**config.mk**
```make
export PLATFORM = asap7
export DESIGN_NAME = ddsm_ctrl
export DESIGN_NICKNAME = d
export VERILOG_FILES = /design/src/rtl/ddsm_ctrl.sv
export SDC_FILE = /design/constraint.sdc
export NUM_CORES = 1
export LEC_CHECK = 0
export BUFFER_PORTS_ARGS = -buffer_cell BUFx3_ASAP7_75t_R
export CAP_MARGIN = 0
export CORE_ASPECT_RATIO = 0.7
export CORE_MARGIN = 1
export CORE_UTILIZATION = 58
export CORNER = BC
export DETAILED_ROUTE_END_ITERATION = 8
export PLACE_DENSITY = 0.89
export SLEW_MARGIN = 5
export SYNTH_ARGS = -nofsm -noshare
export SYNTH_HDL_FRONTEND = slang
export SYNTH_SLANG_ARGS = --single-unit
```
**constraint.sdc**
```tcl
# times in ps, capacitances in fF
create_clock -name i_clk -period 260 [get_ports i_clk]
set_input_delay 52 -clock i_clk [delete_from_list [all_inputs] [get_ports i_clk]]
set_output_delay 52 -clock i_clk [all_outputs]
set_load 5 [all_outputs]
```
**src/rtl/ddsm_ctrl.sv**
```systemverilog
// Sequencing controller for the MASH delta-sigma modulator EFM chain.
// Holds the fractional word, runs the clear/flush start-up sequence and
// sources optional LFSR dither as the first stage's quantize carry-in.
// Every output is decoded from registered state or taken straight from a
// register, so no input reaches an output without passing a flop.
module ddsm_ctrl #(
  parameter int          P_DATA_WIDTH = 6,
  parameter int          P_FLUSH_CYC  = 4,
  parameter logic [14:0] P_LFSR_SEED  = 15'h0001
) (
  input  logic                    i_clk,
  input  logic                    i_rst_n,
  input  logic                    i_cfg_valid,
  input  logic [P_DATA_WIDTH-1:0] i_cfg_frac,
  output logic                    o_cfg_ready,
  input  logic                    i_enable,
  input  logic                    i_dither_en,
  output logic [P_DATA_WIDTH-1:0] o_frac,
  output logic                    o_dither,
  output logic                    o_efm_clr,
  output logic                    o_out_valid,
  output logic                    o_busy
);

  typedef enum logic [1:0] {
    ST_IDLE  = 2'd0,
    ST_CLEAR = 2'd1,
    ST_FLUSH = 2'd2,
    ST_RUN   = 2'd3
  } state_t;

  // Loaded in CLEAR so FLUSH lasts exactly P_FLUSH_CYC cycles (counts down to 0).
  localparam logic [7:0] FLUSH_LOAD = 8'(P_FLUSH_CYC - 1);

  state_t                  state_r;
  state_t                  state_nxt_s;
  logic [P_DATA_WIDTH-1:0] frac_r;
  logic [7:0]              flush_cnt_r;
  logic [14:0]             lfsr_r;
  logic                    dither_r;
  logic                    efm_clr_s;
  logic                    busy_s;
  logic                    out_valid_s;
  logic                    cfg_ready_s;
  logic                    run_s;

  // State register; async reset returns the sequencer to IDLE at once.
  always_ff @(posedge i_clk or negedge i_rst_n) begin
    if (!i_rst_n) begin
      state_r <= ST_IDLE;
    end else begin
      state_r <= state_nxt_s;
    end
  end

  // Next-state logic; a low enable aborts to IDLE ahead of any other move.
  always_comb begin
    state_nxt_s = state_r;
    case (state_r)
      ST_IDLE: begin
        if (i_enable) state_nxt_s = ST_CLEAR;
        else          state_nxt_s = ST_IDLE;
      end
      ST_CLEAR: begin
        if (!i_enable) state_nxt_s = ST_IDLE;
        else           state_nxt_s = ST_FLUSH;
      end
      ST_FLUSH: begin
        if (!i_enable)                state_nxt_s = ST_IDLE;
        else if (flush_cnt_r == 8'd0) state_nxt_s = ST_RUN;
        else                          state_nxt_s = ST_FLUSH;
      end
      ST_RUN: begin
        if (!i_enable) state_nxt_s = ST_IDLE;
        else           state_nxt_s = ST_RUN;
      end
      default: state_nxt_s = ST_IDLE;
    endcase
  end

  // Output decode from the state register only.
  always_comb begin
    efm_clr_s   = 1'b1;
    busy_s      = 1'b0;
    out_valid_s = 1'b0;
    cfg_ready_s = 1'b1;
    run_s       = 1'b0;
    case (state_r)
      ST_IDLE: begin
        efm_clr_s = 1'b1;
      end
      ST_CLEAR: begin
        busy_s      = 1'b1;
        cfg_ready_s = 1'b0;
      end
      ST_FLUSH: begin
        efm_clr_s   = 1'b0;
        busy_s      = 1'b1;
        cfg_ready_s = 1'b0;
      end
      ST_RUN: begin
        efm_clr_s   = 1'b0;
        out_valid_s = 1'b1;
        run_s       = 1'b1;
      end
      default: begin
        efm_clr_s = 1'b1;
      end
    endcase
  end

  // Flush counter: loaded in CLEAR, counts down while flushing the carry pipe.
  always_ff @(posedge i_clk or negedge i_rst_n) begin
    if (!i_rst_n) begin
      flush_cnt_r <= 8'd0;
    end else if (state_r == ST_CLEAR) begin
      flush_cnt_r <= FLUSH_LOAD;
    end else if ((state_r == ST_FLUSH) && (flush_cnt_r != 8'd0)) begin
      flush_cnt_r <= flush_cnt_r - 8'd1;
    end else begin
      flush_cnt_r <= flush_cnt_r;
    end
  end

  // Fractional word capture on a valid/ready transfer; RUN writes retune live.
  always_ff @(posedge i_clk or negedge i_rst_n) begin
    if (!i_rst_n) begin
      frac_r <= '0;
    end else if (i_cfg_valid && cfg_ready_s) begin
      frac_r <= i_cfg_frac;
    end else begin
      frac_r <= frac_r;
    end
  end

  // Dither LFSR: reseeded on entry to CLEAR, steps only while dithering in RUN.
  // Shifts toward the LSB with feedback from the two top bits into bit 14.
  always_ff @(posedge i_clk or negedge i_rst_n) begin
    if (!i_rst_n) begin
      lfsr_r <= P_LFSR_SEED;
    end else if ((state_r == ST_IDLE) && i_enable) begin
      lfsr_r <= P_LFSR_SEED;
    end else if (run_s && i_dither_en) begin
      lfsr_r <= {lfsr_r[14] ^ lfsr_r[13], lfsr_r[14:1]};
    end else begin
      lfsr_r <= lfsr_r;
    end
  end

  // Registered dither bit; the enable acts on the following cycle.
  always_ff @(posedge i_clk or negedge i_rst_n) begin
    if (!i_rst_n) begin
      dither_r <= 1'b0;
    end else begin
      dither_r <= run_s & i_dither_en & lfsr_r[0];
    end
  end

  assign o_frac      = frac_r;
  assign o_dither    = dither_r & run_s;
  assign o_efm_clr   = efm_clr_s;
  assign o_out_valid = out_valid_s;
  assign o_busy      = busy_s;
  assign o_cfg_ready = cfg_ready_s;

endmodule

```
==> results of run 1 <==
## cells in the final DEF (no fill, tap or decap)
cell type and instances:
AND2x2 2, AND3x1 6, AND3x2 1, AND4x1 1, AND4x2 1, AND5x1 1, AO21x1 20, AO221x1 1
AOI211x1 1, BUFx12 1, BUFx2 6, BUFx3 22, DFFASRHQNx1 32, INVx1 29, INVx2 2, NAND2x1 9
NAND2x2 1, NOR2x1 7, OA211x2 15, OA21x2 4, OAI21x1 3, OAI22x1 2, OR3x1 6, TIEHIx1 32
XNOR2x2 1
## final timing paths
| path | slack (ps) | endpoint | from |
|---|---|---|---|
| hold reg to reg | 39 | lfsr_r[1] | lfsr_r[1] |
| setup / recovery | 27 | o_out_valid | state_r[0] |
| min in group i_clk | 23 | state_r[1] | i_enable |
| setup reg to reg | 50 | lfsr_r[14] | state_r[0] |
| hold / removal | 18 | lfsr_r[2] | i_rst_n |
| max in group asynchronous | 207 | lfsr_r[0] | i_rst_n |
## cell type report
cell class / instances / area [um^2] / share of cell area, %
sequential: 32 / 12.1 / 45.3
multi-input combinational: 82 / 8.24 / 30.7
timing repair buffer: 22 / 1.92 / 7.18
tie: 32 / 1.40 / 5.22
inverter: 31 / 1.39 / 5.17
tap: 36 / 1.05 / 3.92
clock buffer: 7 / 0.671 / 2.50
## through the flow
stage          setup WS [ps]  cells  hold slack [ps]  area [um^2]
3_3_place_gp            59.9    235             38.5         26.1
4_1_cts                 27.8    242             21.6         26.8
2_1_floorplan           64.2    184             26.2         23.7
6_report                27.2    242             17.5         26.8
3_5_place_dp            54.1    235             39.3         26.1
5_1_grt                 21.2    242             19.1         26.8
## cells by family (layout without fill, tap and decap cells)
kind of cell | Yosys count | count (layout) | share of synthesized area, %
flip-flops | 32 | 32 | 54.3
buffers and inverters | 38 | 60 | 8.68
XOR/XNOR | 1 | 1 | 0.718
AO/OA/AOI/OAI | 46 | 46 | 21.8
other | 1 | 32 | 0.196
AND/OR/NAND/NOR | 35 | 35 | 14.4
## power groups by stage
| stage | clock, uW | combinational (uW) | sequential (uW) |
|---|---|---|---|
| floorplan | 0 | 144 | 209 |
| global placement | 0 | 178 | 212 |
| detailed placement | 0 | 181 | 213 |
| CTS | 115 | 182 | 209 |
| global route | 121 | 190 | 211 |
| finish | 114 | 183 | 209 |
## layer usage
| metal | share of wire (%) | wire, um |
|---|---|---|
| M2 | 36 | 141 |
| M3 | 47 | 183 |
| M4 | 14 | 54 |
| M5 | 2.6 | 10 |
| M6 | 0 | 0 |
| M7 | 0 | 0 |
## cells in the mapped netlist, drive strengths merged (3+ instances only)
master,n,area (um^2)
OA21,4,0.408
OAI21,3,0.350
OA211,15,1.75
AND3,7,0.627
DFFASRHQN,32,12.1
NOR2,7,0.612
AO21,20,1.75
BUF,7,0.554
OR3,6,0.525
INV,31,1.39
NAND2,10,0.933
## sequential cells by signal, indices dropped and copies added (netlist names)
register,flops
dither_r,1
flush_cnt_r,8
lfsr_r,15
o_frac,6
state_r,2
==> results.json, run 1 <==
{
  "p_int_uw": 320,
  "synthFlopType": "DFFASRHQNx1",
  "drv_slew": 0,
  "p_sw_share_pct": 36.7,
  "ys_async_sr_fraction_pct": 100,
  "layout-drive-gt1-share_pct": 27.2,
  "drt.antenna.violating_nets": 0,
  "leakage_uw": 0.0124,
  "fin_skew_ps": 2.85,
  "status": "complete, no violations",
  "grt_overflow": 0,
  "yosys_register_bits": 32,
  "cp.depth": 2,
  "grt_pass1_wl_um": 652,
  "post-route-min-period_ps": 233,
  "hold_viol_final": 0,
  "core-area_um2": 35.7,
  "ios": 22,
  "htreeDepth": 2,
  "finish.utilization_pct": 75.1,
  "dieArea_um2": 67.8,
  "post-dp-hpwl_um": 292,
  "max-cap-violations": 0,
  "avgSynthCellArea_um2": 0.146,
  "portBuffers": 21,
  "r2r.worst_path.cells": 4,
  "routed_wl_um": 389,
  "rsz0062_at_grt": "false",
  "track_usage_pct": 7.79,
  "clk_latency_ps": 37,
  "initial_core_util_pct": 62.6,
  "p_seq_share_pct": 41.3,
  "postSynthCellCount": 153,
  "power.share.clock_pct": 22.6,
  "synth_cell_type_count": 24,
  "worstPathArrival_ps": 181,
  "grt_max_degree": 33,
  "max_freq_ghz": 4.30,
  "setup_viol_count_final": 0,
  "crit_type": "reg2out",
  "yosysSeqAreaShare_pct": 54.3,
  "via_per_inst": 6.33,
  "area_growth_syn_to_layout_pct": 19.9,
  "comb_power_share_pct": 36.1,
  "vias": 1531,
  "p_total_uw": 506,
  "firstDrtPassIters": 2,
  "power_density_nw_per_um2": 18900,
  "crit_slowest_cell": "DFFASRHQNx1",
  "clkSlewWorstSetupHoldPaths_ps": 20,
  "cts.sinks": 32,
  "postCtsSetupRepairBufs": 0,
  "vdd_ir_drop_max_mv": 4.45,
  "crit_chain": "NOR2x1 -> BUFx3",
  "end_kind": "primary output",
  "diodes": 0,
  "fillCellCount": 172,
  "cts_tree": "done",
  "use_m2_pct": 17.7,
  "hold_buffers": 0,
  "die_x_um": 9.42,
  "ys_warn_count": 1,
  "cts_made_buffers": 5,
  "use_m4_pct": 3.03,
  "die_y_um": 7.19,
  "critPathBufInv": 1,
  "crit_fanout": 14,
  "crit_path_start_kind": "flop",
  "cts_resized": 0,
  "nets": 217,
  "holdCritPathClass": "in2async",
  "tns_ps": 0,
  "ctsLongestPathBuffers": 2,
  "drt_iter0_drc": 59,
  "use_m3_pct": 14.9,
  "tightest_slew_ps": 79.0,
  "grt_pass1_vias": 1408,
  "path_delay_family": "flip-flops",
  "netlist_area_um2": 22.4,
  "num_rows": 18,
  "switchingPower_uw": 186,
  "gp_congestion": 0.507,
  "grt-busiest-layer": "M2",
  "drc": 0,
  "period_share_pct": 89.5,
  "cts_root_buf": "BUFx2",
  "worstPathRequired_ps": 208,
  "slew_headroom_pct": 75.3,
  "wl_per_cell_um": 1.61,
  "critical_path.max_stage_delay_ps": 63
}
Note: power is estimated with default switching activity, not from simulation.
==> run 2, diff against run 1 <==
- CORE_ASPECT_RATIO: 0.7 -> not set
- CORE_UTILIZATION: 58 -> 38
- PLACE_DENSITY: 0.89 -> 0.66
==> run 2 against run 1 <==
  * Sequential power about the same
  * Flip-flop and latch count unchanged
  * Critical path type unchanged
  * Clock power is 9.6% higher
  * Largest cell class unchanged
==> results.json, run 2 (synthesized netlist as in run 1, its figures left out) <==
{
  "end_kind": "primary output",
  "drt.antenna.violating_nets": 0,
  "postCtsSetupRepairBufs": 0,
  "hold_viol_final": 0,
  "die_x_um": 9.67,
  "routed_wl_um": 349,
  "track_usage_pct": 4.96,
  "largest_register_ffs": 15,
  "clkSlewWorstSetupHoldPaths_ps": 22,
  "cts_tree": "done",
  "top_register": "lfsr_r",
  "fillCellCount": 297,
  "rsz0062_at_grt": "false",
  "worstPathArrival_ps": 170,
  "ios": 22,
  "drt-m2-wl_um": 144,
  "num_rows": 28,
  "most-common-layout-cells": "DFFASRHQNx1 (32), TIEHIx1 (32), INVx1 (29)",
  "holdCritPathClass": "in2async",
  "portBuffers": 21,
  "cts.sinks": 32,
  "via_per_inst": 5.62,
  "setup_viol_count_final": 0,
  "grt_pass1_wl_um": 579,
  "tightest_slew_ps": 70.1,
  "cts_root_buf": "BUFx2",
  "worstPathRequired_ps": 208,
  "max_freq_ghz": 4.50,
  "status": "complete, no violations",
  "nets": 217,
  "dp_cells": 255,
  "vdd_ir_drop_max_mv": 3.11,
  "cts_resized": 0,
  "fin_skew_ps": 3.92,
  "seq_area_um2": 12.1,
  "layout-drive-gt1-share_pct": 27.5,
  "firstDrtPassIters": 4,
  "max-cap-violations": 0,
  "clk_latency_ps": 37,
  "grt_pass1_vias": 1311,
  "crit_type": "reg2out",
  "multi_input_area_um2": 8.24,
  "wl_m4_um": 37,
  "m3_length_um": 157,
  "grt_overflow": 0,
  "die_y_um": 9.67,
  "slew_headroom_pct": 78.1,
  "dieArea_um2": 93.5,
  "grt_max_degree": 33,
  "cts_made_buffers": 5,
  "final_cells": 263,
  "area_growth_syn_to_layout_pct": 23.0,
  "core-area_um2": 57.6,
  "period_share_pct": 85.4,
  "leakage_uw": 0.0125,
  "drc": 0,
  "ctsLongestPathBuffers": 2,
  "wl_per_cell_um": 1.33,
  "crit_path_start_kind": "flop",
  "crit_fanout": 10,
  "gp_congestion": 0.550,
  "post-dp-hpwl_um": 250,
  "htreeDepth": 2,
  "power_density_nw_per_um2": 18600,
  "tns_ps": 0,
  "initial_core_util_pct": 38.8,
  "diodes": 0,
  "vias": 1479,
  "drt_iter0_drc": 49,
  "post-route-min-period_ps": 222,
  "drv_slew": 0,
  "hold_buffers": 0
}
-- run 2: power by group --
| part | switching [uW] | internal, uW |
|---|---|---|
| Clock | 62.7 | 62.3 |
| Sequential | 29.9 | 180 |
| Combinational | 94.3 | 82.7 |
| Total | 187 | 325 |
-- run 2: critical path: stages, from the launching register on --
cell and delay (ps):
DFFASRHQNx1 70, NOR2x1 35, BUFx3 26
-- run 2: metal layers --
layer | global-route usage, % | vias to the layer above | share of wire, %
M1 | - | 579 | -
M2 | 11.5 | 811 | 41
M3 | 9.07 | 75 | 45
M4 | 1.90 | 14 | 11
M5 | 1.99 | 0 | 2.9
M6 | 0 | 0 | 0
M7 | 0 | - | 0
-- run 2: path summary, 6_finish.rpt --
kind | from | endpoint | slack [ps] | cells after the start
max reg2reg | flush_cnt_r[0] | state_r[0] | 63 | 4
min | i_rst_n | flush_cnt_r[1] | 20 | 1
max | state_r[1] | o_out_valid | 38 | 2
min in group i_clk | i_enable | state_r[0] | 24 | 2
min reg2reg | lfsr_r[1] | lfsr_r[1] | 38 | 1
max in group asynchronous | i_rst_n | lfsr_r[0] | 201 | 1
-- run 2: through the flow --
step | setup WS, ps | hold WS [ps] | instance area [um^2] | total power, uW | util [%]
CTS | 36.9 | 20.5 | 27.5 | 516 | 47.8
finish | 37.9 | 20.3 | 27.5 | 512 | 47.8
global placement | 69.6 | 38.4 | 26.7 | 391 | 46.4
detailed placement | 67.7 | 38.1 | 26.7 | 392 | 46.4
global route | 30.0 | 19.4 | 27.5 | 531 | 47.8
floorplan | 64.2 | 26.2 | 23.7 | 353 | -
-- run 2: cell type report --
cell class | count | share of cell area [%]
repair buffers | 22 | 7.00
inverters | 31 | 5.04
well taps | 56 | 5.94
multi-input cells | 82 | 30.0
clock inverters | 1 | 0.265
flip-flops and latches | 32 | 44.1
tie cells | 32 | 5.09
clock buffers | 7 | 2.60
==> run 3, diff against run 2 <==
- CELL_PAD_IN_SITES_DETAIL_PLACEMENT: not set -> 2
- CELL_PAD_IN_SITES_GLOBAL_PLACEMENT: not set -> 2
- PLACE_DENSITY: 0.66 -> 0.87
==> run 3 against run 2 <==
  * Flip-flop and latch count stayed put
  * Combinational power rose by 2%
  * Die area stayed put
  * First-iteration DRC count shrank 37%
  * Clock power down 10%
  * Maximum frequency decreased by 8.3%
  * Highest routed layer unchanged
  * Worst setup slack worse by 20 ps
  * Wire length rose by 26%
==> results.json, run 3 (synthesized netlist as in run 1, its figures left out) <==
{
  "status": "complete, no violations",
  "slew_headroom_pct": 76.2,
  "ctsLongestPathBuffers": 2,
  "via_per_inst": 5.83,
  "post-dp-hpwl_um": 324,
  "diodes": 0,
  "r2r-end": "state_r[0]",
  "crit_slowest_cell": "DFFASRHQNx1",
  "worst_path_most_repeated_cell": "BUFx3",
  "hold_viol_final": 0,
  "final_area_um2": 27.4,
  "place_area_um2": 26.7,
  "vdd_ir_drop_max_mv": 3.26,
  "dp_cells": 255,
  "post-route-min-period_ps": 242,
  "finish.utilization_pct": 47.6,
  "regToRegStartpoint": "flush_cnt_r[0]",
  "grt_pass1_wl_um": 707,
  "core-area_um2": 57.6,
  "num_rows": 28,
  "die_x_um": 9.67,
  "period_share_pct": 93.2,
  "critical_path.max_stage_delay_ps": 69,
  "cts.sinks": 32,
  "htreeDepth": 2,
  "cts_resized": 0,
  "crit_path_start_kind": "flop",
  "multi_input_area_um2": 8.24,
  "holdCritPathClass": "in2async",
  "clk_latency_ps": 36,
  "initial_core_util_pct": 38.8,
  "gp_congestion": 0.587,
  "grt_pass1_vias": 1532,
  "largest_register_ffs": 15,
  "track_usage_pct": 6.10,
  "crit_type": "reg2out",
  "cts_tree": "done",
  "rsz0062_at_grt": "false",
  "grt_max_degree": 33,
  "portBuffers": 21,
  "clkSlewWorstSetupHoldPaths_ps": 21,
  "wl_per_cell_um": 1.67,
  "cts_made_buffers": 5,
  "fillCellCount": 379,
  "tns_ps": 0,
  "max_freq_ghz": 4.13,
  "drc": 0,
  "r2r.worst_path.cells": 4,
  "leakage_uw": 0.0124,
  "max-cap-violations": 0,
  "rrSetupSlack_ps": 57,
  "cts_root_buf": "BUFx2",
  "fin_skew_ps": 2.87,
  "drv_slew": 0,
  "drt.antenna.violating_nets": 0,
  "firstDrtPassIters": 2,
  "dieArea_um2": 93.5,
  "nets": 217,
  "critPathCapture": "o_out_valid",
  "layout-drive-gt1-share_pct": 27.5,
  "setup_viol_count_final": 0,
  "ios": 22,
  "seq_area_um2": 12.1,
  "worstPathArrival_ps": 190,
  "crit_chain": "NOR2x1 -> BUFx3 -> BUFx3",
  "crit_fanout": 10,
  "power_density_nw_per_um2": 18400,
  "vias": 1532,
  "area_growth_syn_to_layout_pct": 22.6,
  "drt_iter0_drc": 31,
  "die_y_um": 9.67,
  "end_kind": "primary output",
  "hold_slack_ps": 20.3,
  "hold_buffers": 0,
  "cp-startpoint": "state_r[1]",
  "routed_wl_um": 439,
  "worstPathRequired_ps": 208,
  "grt_overflow": 0,
  "top_register": "lfsr_r",
  "final_cells": 263,
  "postCtsSetupRepairBufs": 0,
  "most-common-layout-cells": "DFFASRHQNx1 (32), TIEHIx1 (32), INVx1 (29)",
  "tightest_slew_ps": 76.3
}
## run 3: changes by cell type in the layout (fill, tap and decap cells not counted), sizes merged
cell | before | now
INV | 32 | 31
BUF | 29 | 30
## run 3: layout make-up
type                            instances  area share, %
Multi-Input combinational cell         82           30.1
Tap cell                               56           5.96
Tie cell                               32           5.11
Inverter                               31           5.06
Sequential cell                        32           44.3
Timing Repair Buffer                   22           7.03
Clock buffer                            8           2.50
## run 3: power breakdown
part           switching (uW)  leakage [uW]  internal, uW  total (uW)
combinational            98.2       0.00846          82.8         181
clock                    58.8      0.000457          52.8         112
sequential               31.0       0.00344           181         212
total                     188        0.0124           316         504
## run 3: how the worst min path moves through the flow
stage | startpoint | to | slack (ps) | depth (start not counted)
global placement | lfsr_r[1] | lfsr_r[1] | 38 | 1
floorplan | i_rst_n | lfsr_r[0] | 26 | 0
global route | i_rst_n | flush_cnt_r[2] | 20 | 1
detailed placement | lfsr_r[1] | lfsr_r[1] | 39 | 1
finish | i_rst_n | flush_cnt_r[1] | 20 | 1
CTS | i_rst_n | flush_cnt_r[2] | 21 | 1
## run 3: per-layer routing
metal  up-vias  routed length [um]  global-route usage, %
M1         579                   -                      -
M3          75                 225                   12.7
M6           0                   0                      0
M2         868                 165                   13.2
M7           -                   0                      0
M5           0                   6                   1.47
M4          10                  41                   2.27
## run 3: through the flow
stage / setup slack, ps / total power, uW
4_1_cts: 17.3 / 507
5_1_grt: 9.93 / 522
6_report: 17.8 / 504
3_5_place_dp: 60.2 / 397
2_1_floorplan: 64.2 / 353
3_3_place_gp: 62.4 / 391
## run 3: critical path: cells and delay by family, from the launching register on
kind                   cells  cell delay, ps
and+or+nand+nor            1              37
buffers and inverters      2              47
DFF                        1              69
